$ cat config.mk
export PLATFORM = ihp-sg13g2
export DESIGN_NAME = led_anim_seq
export DESIGN_NICKNAME = d
export VERILOG_FILES = /design/src/rtl/led_anim_pkg.sv /design/src/rtl/led_frame_timer.sv /design/src/rtl/led_anim_seq.sv
export SDC_FILE = /design/constraint.sdc
export NUM_CORES = 1
export LEC_CHECK = 0
export BUFFER_PORTS_ARGS = -buffer_cell sg13g2_buf_1
export CAP_MARGIN = 20
export CORE_ASPECT_RATIO = 1.75
export CORE_MARGIN = 17
export CORE_UTILIZATION = 59
export DETAILED_ROUTE_END_ITERATION = 6
export GPL_TIMING_DRIVEN = 1
export PLACE_DENSITY = 0.83
export SLEW_MARGIN = 20
export SYNTH_ARGS = -nofsm -noshare
export SYNTH_HDL_FRONTEND = slang
export SYNTH_SLANG_ARGS = --single-unit
$ cat constraint.sdc
create_clock -name clk -period 2.76 [get_ports clk]
set_input_delay 0.276 -clock clk [delete_from_list [all_inputs] [get_ports clk]]
set_output_delay 0.276 -clock clk [all_outputs]
set_load 0.05 [all_outputs]
$ cat src/rtl/led_anim_pkg.sv
// ---------------------------------------------------------------------------
// led_anim_pkg
// Shared types and constants for the LED animation sequencer.
//   anim_mode_e  : play mode as presented on the mode input
//   anim_state_e : sequencer control states
//   LED_OFF      : all-ones LED word (active-low, so every LED dark); slice
//                  it to the LED width where it is used
// ---------------------------------------------------------------------------
package led_anim_pkg;

    typedef enum logic [1:0] {
        MODE_LOOP     = 2'd0,
        MODE_ONESHOT  = 2'd1,
        MODE_PINGPONG = 2'd2,
        MODE_RSV      = 2'd3
    } anim_mode_e;

    typedef enum logic [1:0] {
        ST_IDLE   = 2'd0,
        ST_RUN    = 2'd1,
        ST_PAUSED = 2'd2,
        ST_DONE   = 2'd3
    } anim_state_e;

    localparam logic [63:0] LED_OFF = {64{1'b1}};

endpackage

$ cat src/rtl/led_frame_timer.sv
// ---------------------------------------------------------------------------
// led_frame_timer
// Frame-rate divider. Counts enabled clock cycles and flags the cycle where
// the count equals div; the counter wraps to zero on that cycle when enabled.
// Ports:
//   clk, rst_n : clock, asynchronous active-low reset
//   clear      : synchronous return of the count to zero (has priority)
//   enable     : count this cycle; low holds the count (used for pause)
//   div        : terminal count (cycles per frame minus 1)
//   tick       : count == div (ungated; the caller qualifies it with enable)
// ---------------------------------------------------------------------------
module led_frame_timer #(
    parameter int DIV_W = 24
) (
    input  logic             clk,
    input  logic             rst_n,
    input  logic             clear,
    input  logic             enable,
    input  logic [DIV_W-1:0] div,
    output logic             tick
);

    logic [DIV_W-1:0] cnt_r;

    assign tick = (cnt_r == div);

    // Divider count register: clear wins, otherwise count or wrap when enabled.
    always_ff @(posedge clk or negedge rst_n) begin
        if (!rst_n) begin
            cnt_r <= '0;
        end else if (clear) begin
            cnt_r <= '0;
        end else if (enable) begin
            if (tick) begin
                cnt_r <= '0;
            end else begin
                cnt_r <= cnt_r + 1'b1;
            end
        end else begin
            cnt_r <= cnt_r;
        end
    end

endmodule

$ cat src/rtl/led_anim_seq.sv
// ---------------------------------------------------------------------------
// led_anim_seq
// LED animation sequencer: steps a frame index through an external pattern
// ROM at a programmable frame rate (loop / one-shot / ping-pong), with pause
// and stop, and registers the returned active-low pattern onto the LEDs.
// Ports:
//   clk, rst_n        : clock, asynchronous active-low reset
//   start, stop       : command pulses (stop > start > pause)
//   pause             : level, freezes the frame timer while high
//   mode, div,        : play configuration, latched on start
//   last_frame
//   frame_o / pat_i   : frame index to the ROM / its combinational pattern
//   led_o             : registered active-low LED drive
//   busy, done        : running indicator / one-cycle one-shot completion
//   bright (LED_DIM_EN only) : PWM brightness, 0 = dark .. 15 = lit 15/16
// Build option: define LED_DIM_EN to add the bright input and PWM dimming.
// ---------------------------------------------------------------------------
module led_anim_seq
    import led_anim_pkg::*;
#(
    parameter int LED_W   = 7,
    parameter int FRAME_W = 7,
    parameter int DIV_W   = 24
) (
    input  logic               clk,
    input  logic               rst_n,
    input  logic               start,
    input  logic               stop,
    input  logic               pause,
    input  logic [1:0]         mode,
    input  logic [DIV_W-1:0]   div,
    input  logic [FRAME_W-1:0] last_frame,
    output logic [FRAME_W-1:0] frame_o,
    input  logic [LED_W-1:0]   pat_i,
`ifdef LED_DIM_EN
    input  logic [3:0]         bright,
`endif
    output logic [LED_W-1:0]   led_o,
    output logic               busy,
    output logic               done
);

    localparam logic [LED_W-1:0]   LED_OFF_W = LED_OFF[LED_W-1:0];
    localparam logic [FRAME_W-1:0] FRAME_ONE = {{(FRAME_W-1){1'b0}}, 1'b1};

    anim_state_e        state_r, state_s;
    anim_mode_e         mode_r;
    logic [DIV_W-1:0]   div_r;
    logic [FRAME_W-1:0] last_r;
    logic [FRAME_W-1:0] frame_r, frame_s;
    logic               dir_r, dir_s;      // 0 = counting up, 1 = counting down
    logic [LED_W-1:0]   led_r;
    logic               busy_r, done_r;
    logic               done_s, latch_s, clear_s, enable_s, tick_s;

    led_frame_timer #(.DIV_W(DIV_W)) u_timer (
        .clk    (clk),
        .rst_n  (rst_n),
        .clear  (clear_s),
        .enable (enable_s),
        .div    (div_r),
        .tick   (tick_s)
    );

    // Next-state, frame advance and direction logic.
    always_comb begin
        state_s  = state_r;
        frame_s  = frame_r;
        dir_s    = dir_r;
        done_s   = 1'b0;
        latch_s  = 1'b0;
        clear_s  = 1'b0;
        enable_s = 1'b0;
        if (stop) begin
            state_s = ST_IDLE;
            frame_s = '0;
            dir_s   = 1'b0;
            clear_s = 1'b1;
        end else if (start) begin
            state_s = ST_RUN;
            frame_s = '0;
            dir_s   = 1'b0;
            clear_s = 1'b1;
            latch_s = 1'b1;
        end else begin
            case (state_r)
                ST_RUN, ST_PAUSED: begin
                    if (pause) begin
                        state_s = ST_PAUSED;
                    end else begin
                        // Releasing pause counts in the same cycle, so the
                        // remaining frame time is preserved exactly.
                        state_s  = ST_RUN;
                        enable_s = 1'b1;
                        if (tick_s) begin
                            case (mode_r)
                                MODE_ONESHOT: begin
                                    if (frame_r == last_r) begin
                                        state_s = ST_DONE;
                                        done_s  = 1'b1;
                                    end else begin
                                        frame_s = frame_r + 1'b1;
                                    end
                                end
                                MODE_PINGPONG: begin
                                    if (last_r == '0) begin
                                        frame_s = '0;
                                    end else if (!dir_r) begin
                                        if (frame_r == last_r) begin
                                            dir_s   = 1'b1;
                                            frame_s = last_r - 1'b1;
                                        end else begin
                                            frame_s = frame_r + 1'b1;
                                        end
                                    end else begin
                                        if (frame_r == '0) begin
                                            dir_s   = 1'b0;
                                            frame_s = FRAME_ONE;
                                        end else begin
                                            frame_s = frame_r - 1'b1;
                                        end
                                    end
                                end
                                default: begin
                                    // Loop; the reserved encoding plays as loop too.
                                    if (frame_r == last_r) begin
                                        frame_s = '0;
                                    end else begin
                                        frame_s = frame_r + 1'b1;
                                    end
                                end
                            endcase
                        end else begin
                            frame_s = frame_r;
                        end
                    end
                end
                default: begin
                    state_s = state_r;
                end
            endcase
        end
    end

    // Control state, frame index, latched configuration and output registers.
    always_ff @(posedge clk or negedge rst_n) begin
        if (!rst_n) begin
            state_r <= ST_IDLE;
            frame_r <= '0;
            dir_r   <= 1'b0;
            mode_r  <= MODE_LOOP;
            div_r   <= '0;
            last_r  <= '0;
            led_r   <= LED_OFF_W;
            busy_r  <= 1'b0;
            done_r  <= 1'b0;
        end else begin
            state_r <= state_s;
            frame_r <= frame_s;
            dir_r   <= dir_s;
            if (latch_s) begin
                mode_r <= anim_mode_e'(mode);
                div_r  <= div;
                last_r <= last_frame;
            end
            // Keyed on the next state so that stop darkens the LEDs on the
            // very edge that enters IDLE.
            led_r  <= (state_s == ST_IDLE) ? LED_OFF_W : pat_i;
            busy_r <= (state_s == ST_RUN) || (state_s == ST_PAUSED);
            done_r <= done_s;
        end
    end

    assign frame_o = frame_r;
    assign busy    = busy_r;
    assign done    = done_r;

`ifdef LED_DIM_EN
    logic [3:0] pwm_r;

    // Free-running PWM phase counter for dimming.
    always_ff @(posedge clk or negedge rst_n) begin
        if (!rst_n) begin
            pwm_r <= 4'd0;
        end else begin
            pwm_r <= pwm_r + 4'd1;
        end
    end

    // A lit (low) bit stays low only while the PWM phase is below bright.
    assign led_o = led_r | {LED_W{~(pwm_r < bright)}};
`else
    assign led_o = led_r;
`endif

endmodule
==> results.py, run 1 <==
metrics = {
    "status": {
        "status": "finished, violations left",
        "failed_checks": "max-fanout violations",
    },
    "layout": {
        "diodes": 0,
        "drive_above_1_share": 0.0431,
        "mostFrequentLayoutCells": "buf_1 (86), dfrbpq_1 (76), xnor2_1 (41)",
        "fillers": 587,
        "areaGrowthSynthToFinish_pct": 15.2,
        "postLayoutCoreUtil": 0.694,
        "fin_cells": 510,
        "multiInputGateArea_mm2": 0.00346,
        "layout_commonest_cell": "buf_1",
        "seqCellArea_mm2": 0.00372,
        "fin_nets": 553,
    },
    "logic_synthesis": {
        "ys_types": 32,
        "synthTopCellsByArea": "dfrbpq_1 (49%), mux2_1 (8.2%), xnor2_1 (7.9%), nor2_1 (3.8%), o21ai_1 (3.4%)",
        "ys_warn_count": 1,
        "ys_seq_area_frac": 0.494,
        "syn_area_mm2": 0.00754,
        "ys_seq_elements": 76,
        "synth_area_per_cell_um2": 17.5,
        "synth.largest_area_cell": "dfrbpq_1",
        "postSynthNetCount": 476,
        "syn_inst": 431,
        "yosysTopAreaCellShare": 0.494,
    },
    "sta": {
        "setup_tns_ps": 0,
        "min_period_ps": 1750,
        "slew_violations": 0,
        "drv_fanout": 1,
        "setup_viol": 0,
        "maxSlewHeadroom": 0.830,
        "hold_violations": 0,
        "fmax_ghz": 0.573,
        "tightest_slew_ps": 427,
        "finClkSkew_ps": 6.57,
        "hold_slack_ps": 94.5,
        "period_share": 0.633,
        "rsz0062_at_grt": "no",
    },
    "placement": {
        "port_buffers": 60,
        "dp_cells": 489,
        "dp_hpwl_mm": 10.8,
        "gp_congestion": 0.473,
    },
    "critical_path": {
        "path_max_fanout": 8,
        "rrSetupSlack_ps": 1010,
        "crit_type": "reg2reg",
        "crit_path_end": "u_timer.cnt_r[23]$_DFFE_PN0P_",
        "critPathRequiredTime_ps": 2930,
        "cp-start-kind": "flip-flop",
        "arrival_ps": 1910,
        "rr_startpoint": "u_timer.cnt_r[0]$_DFFE_PN0P_",
        "critPathCaptureType": "flip-flop",
        "reg2reg_depth": 7,
        "critPathLaunch": "u_timer.cnt_r[0]$_DFFE_PN0P_",
        "r2r-end": "u_timer.cnt_r[23]$_DFFE_PN0P_",
    },
    "detailed_routing": {
        "dr.pass1.iters": 5,
        "routedWlPerCell_um": 26.9,
        "via_per_inst": 6.59,
        "drt_first_iter_violations": 336,
        "wirelength_mm": 13.7,
        "route.vias.total": 3363,
        "ant_nets": 0,
        "drc": 0,
    },
    "clock_tree": {
        "tritoncts": "built",
        "numCtsBuffers": 17,
        "worstSkewPairLatency_ps": 290,
        "cts.path.max_buffers": 2,
        "hold_buffers": 0,
        "cts_resized": 0,
        "cts-root-buf": "buf_8",
        "cts-htree-levels": 4,
        "cts_sinks": 76,
        "cts_setup_buffers": 0,
        "clk_pin_slew_worst_paths_ps": 30,
    },
    "flow_run": {
        "maxCapViolCount": 0,
    },
    "global_routing": {
        "grt_usage": 0.0918,
        "grt_max_degree": 17,
        "antenna_found_initial": 0,
        "grt_pass1_wl_mm": 22.3,
        "grt_overflow_total": 0,
        "grt_pass1_vias": 3293,
    },
    "floorplan": {
        "dieArea_mm2": 0.0219,
        "die_height_um": 184,
        "io_pins": 61,
        "coreArea_mm2": 0.0125,
        "start_util": 0.602,
        "die_width_um": 119,
        "nWellTaps": 0,
        "rows": 39,
    },
    "min_path": {
        "hold_path_class": "in2reg",
    },
    "pwr": {
        "p_leak_nw": 294,
        "powerDensity_mw_per_mm2": 354,
        "vdd_drop_max_uv": 4440,
    },
}
==> synthesized netlist by cell type <==
master and number:
buf_1 22, and2_1 3, nor4_1 8, nor2_1 40
buf_8 2, a21oi_2 1, nand4_1 10, dfrbpq_1 76
buf_4 1, mux2_1 34, a221oi_1 4, nor3_2 1
or3_1 1, nand3b_1 2, or4_1 1, nor2b_1 13
nor3_1 24, xor2_1 11, or2_1 5, and3_1 6
nand2_1 21, xnor2_1 41, nand2b_1 8, nand3_1 11
inv_1 18, nor4_2 2, a22oi_1 3, a21oi_1 18
and4_1 5, buf_2 4, a21o_1 7, o21ai_1 28
==> routing by layer <==
metal / routed length, um / track usage
Metal2: 8170 / 0.279
Metal3: 4540 / 0.104
Metal4: 1020 / 0.00487
Metal5: 0 / 0
==> how the worst min path moves through the flow <==
stage	start	end	cells past startpoint
finish	pat_i[0]	led_o[0]$_DFF_PN1_	2
global route	pat_i[1]	led_o[1]$_DFF_PN1_	2
CTS	pat_i[0]	led_o[0]$_DFF_PN1_	2
detailed placement	dir_r$_DFFE_PN0P_	dir_r$_DFFE_PN0P_	2
global placement	dir_r$_DFFE_PN0P_	dir_r$_DFFE_PN0P_	2
floorplan	dir_r$_DFFE_PN0P_	dir_r$_DFFE_PN0P_	2
==> kinds of logic (layout without fill, tap and decap cells) <==
logic type	count (synthesis)	count (layout)	synth area share
simple gates	161	161	0.196
compound gates	61	61	0.0811
xor+xnor	52	52	0.100
mux	34	34	0.0818
flops	76	76	0.494
buf+inv	47	126	0.0472
==> worst max-delay path, cell delays in order (launching register included) <==
cell	delay, ps
dfrbpq_1	240
nand3_1	200
nor4_2	330
and4_1	320
nand4_1	250
nor3_2	120
xnor2_1	120
nor2_1	50
==> power breakdown <==
part           internal [mW]  total [mW]  switching (mW)
clock                  0.870        1.22           0.354
combinational          0.106       0.223           0.117
sequential              1.58        1.63          0.0482
==> through the flow <==
step                power, mW  worst slack (ps)  cell area (um^2)
floorplan                1.78              1150              7540
global placement         1.85              1110              7920
detailed placement       1.86              1080              7920
CTS                      3.09              1060              8690
global route             3.16               872              8690
finish                   3.07              1010              8690
==> registers in the layout (all words and copies together), names as in the netlist <==
name / count
busy: 1
dir_r: 1
div_r: 24
done: 1
frame_o: 7
last_r: 7
led_o: 7
mode_r: 2
state_r: 2
u_timer.cnt_r: 24
==> final cells by class <==
cell class,instances,area share
clock buffers,17,0.0862
clock inverters,4,0.00251
inverters,18,0.0113
multi-input cells,308,0.399
flip-flops and latches,76,0.428
repair buffers,87,0.0729
No activity file was read; power rests on OpenSTA's default activity.
==> inputs of run 2 (changes only) <==
--- a/config.mk
+++ b/config.mk
@@ -9,10 +9,10 @@
 export CAP_MARGIN = 20
 export CORE_ASPECT_RATIO = 1.75
 export CORE_MARGIN = 17
-export CORE_UTILIZATION = 59
+export CORE_UTILIZATION = 58
 export DETAILED_ROUTE_END_ITERATION = 6
 export GPL_TIMING_DRIVEN = 1
-export PLACE_DENSITY = 0.83
+export PLACE_DENSITY = 0.82
 export SLEW_MARGIN = 20
 export SYNTH_ARGS = -nofsm -noshare
 export SYNTH_HDL_FRONTEND = slang
==> constraint.sdc (replaced) <==
create_clock -name clk -period 1.8 [get_ports clk]
set_input_delay 0.18 -clock clk [delete_from_list [all_inputs] [get_ports clk]]
set_output_delay 0.18 -clock clk [all_outputs]
set_load 0.05 [all_outputs]
==> results.py, run 2 (synthesized netlist as in run 1, its figures left out) <==
metrics = {
    "min_path": {
        "holdPathStages": 3,
        "hold_path_class": "in2reg",
        "whs_endpoint": "last_r[6]$_DFFE_PN0P_",
        "hold_start": "last_frame[6]",
    },
    "global_routing": {
        "grt_pass1_wl_mm": 22.6,
        "grt_usage": 0.0927,
        "grt_overflow_total": 0,
        "grt_max_degree": 17,
        "antenna_found_initial": 0,
        "grt_pass1_vias": 3325,
    },
    "critical_path": {
        "rrSetupSlack_ps": 160,
        "rr_startpoint": "u_timer.cnt_r[4]$_DFFE_PN0P_",
        "reg2reg_depth": 7,
        "critPathRequiredTime_ps": 1970,
        "r2r-end": "frame_o[4]$_DFFE_PN0P_",
        "path_max_fanout": 8,
        "critPathCaptureType": "flip-flop",
        "arrival_ps": 1800,
        "cp-start-kind": "flip-flop",
        "crit_type": "reg2reg",
    },
    "layout": {
        "fin_nets": 567,
        "areaGrowthSynthToFinish_pct": 17.9,
        "diodes": 0,
        "layout_commonest_cell": "buf_1",
        "reg_top3": "div_r: 24 flops, u_timer.cnt_r: 24 flops",
        "drive_above_1_share": 0.0496,
        "postLayoutCoreUtil": 0.702,
        "mostFrequentLayoutCells": "buf_1 (89), dfrbpq_1 (76), xnor2_1 (41)",
    },
    "clock_tree": {
        "numCtsBuffers": 17,
        "tritoncts": "built",
        "cts.path.max_buffers": 2,
        "cts-root-buf": "buf_8",
        "cts_resized": 0,
        "clk_pin_slew_worst_paths_ps": 30,
        "cts-htree-levels": 4,
        "cts_sinks": 76,
        "worstSkewPairLatency_ps": 300,
    },
    "floorplan": {
        "start_util": 0.595,
        "die_width_um": 120,
        "dieArea_mm2": 0.0222,
        "nWellTaps": 0,
        "rows": 39,
        "coreArea_mm2": 0.0127,
        "io_pins": 61,
        "die_height_um": 185,
    },
    "status": {
        "status": "finished, violations left",
        "failed_checks": "max-fanout violations",
    },
    "sta": {
        "tightest_slew_ps": 441,
        "period_share": 0.909,
        "hold_violations": 0,
        "rsz0062_at_grt": "no",
        "layout_setup_ws_ps": 164,
        "drv_fanout": 1,
        "setup_viol": 0,
        "min_period_ps": 1640,
        "setup_tns_ps": 0,
        "fmax_ghz": 0.611,
        "finClkSkew_ps": 9.96,
        "slew_violations": 0,
        "maxSlewHeadroom": 0.824,
    },
    "placement": {
        "post-place-ws_ps": 218,
        "gp_congestion": 0.474,
        "dp_hpwl_mm": 11.1,
        "port_buffers": 60,
    },
    "pwr": {
        "powerDensity_mw_per_mm2": 532,
        "vdd_drop_max_uv": 6330,
        "p_leak_nw": 292,
    },
    "detailed_routing": {
        "dr.pass1.iters": 5,
        "via_per_inst": 6.52,
        "drt_first_iter_violations": 340,
        "ant_nets": 0,
        "routedWlPerCell_um": 27.2,
        "wirelength_mm": 14.3,
        "drc": 0,
        "route.vias.total": 3419,
    },
    "flow_run": {
        "maxCapViolCount": 0,
    },
}
==> run 2: cell count changes in the layout (fill, tap and decap cells not counted) <==
cell           before  now
dlygate4sd3_1       0    7
buf_1              86   89
buf_2               1    3
buf_8               1    3
==> run 2: metal layers <==
metal,wire [um],vias up,global-route usage
Metal5,3,-,0
Metal4,1050,2,0.00395
Metal3,4510,150,0.103
Metal2,8700,1539,0.284
Metal1,-,1728,-
==> run 2: timing repair <==
item,CTS,global route
setup buffers,0,1
hold endpoints to repair,7,0
endpoints found under the setup margin,0,4
hold buffers,7,0
==> run 2: worst max-delay path by stage <==
stage                                     to                           from  slack, ps
6_report              frame_o[4]$_DFFE_PN0P_   u_timer.cnt_r[4]$_DFFE_PN0P_        160
5_1_grt        u_timer.cnt_r[22]$_DFFE_PN0P_  u_timer.cnt_r[11]$_DFFE_PN0P_         20
4_1_cts         u_timer.cnt_r[8]$_DFFE_PN0P_   u_timer.cnt_r[4]$_DFFE_PN0P_        140
3_5_place_dp          frame_o[4]$_DFFE_PN0P_   u_timer.cnt_r[3]$_DFFE_PN0P_        220
3_3_place_gp          frame_o[4]$_DFFE_PN0P_  u_timer.cnt_r[12]$_DFFE_PN0P_        300
2_1_floorplan         frame_o[0]$_DFFE_PN0P_         frame_o[5]$_DFFE_PN0P_        190
==> run 2: worst max-delay path: stages (launching register included) <==
cell,delay [ps]
dfrbpq_1,220
xnor2_1,150
nand4_1,170
nor4_2,270
and2_1,210
a21oi_1,240
a21o_1,170
o21ai_1,80
==> run 2: layout make-up <==
cell class	instances	area, um^2
multi-input cells	308	3460
inverters	18	98.0
repair buffers	101	835
clock buffers	17	749
clock inverters	4	21.8
fillers	590	3780
flip-flops and latches	76	3720
==> run 2: power by group <==
| part | switching (mW) | internal (mW) |
|---|---|---|
| sequential | 0.0769 | 2.42 |
| combinational | 0.183 | 0.175 |
| clock | 0.536 | 1.33 |
| total | 0.796 | 3.93 |
==> run 2: per-stage QoR <==
| stage | hold slack (ps) | std cells | power [mW] | instance area [um^2] |
|---|---|---|---|---|
| 6_report | 63.3 | 524 | 4.73 | 8890 |
| 5_1_grt | 45.1 | 524 | 4.86 | 8890 |
| 4_1_cts | 50.9 | 523 | 4.75 | 8880 |
| 3_5_place_dp | 296 | 495 | 2.86 | 8000 |
| 3_3_place_gp | 297 | 495 | 2.85 | 8000 |
| 2_1_floorplan | 236 | 431 | 2.73 | 7540 |
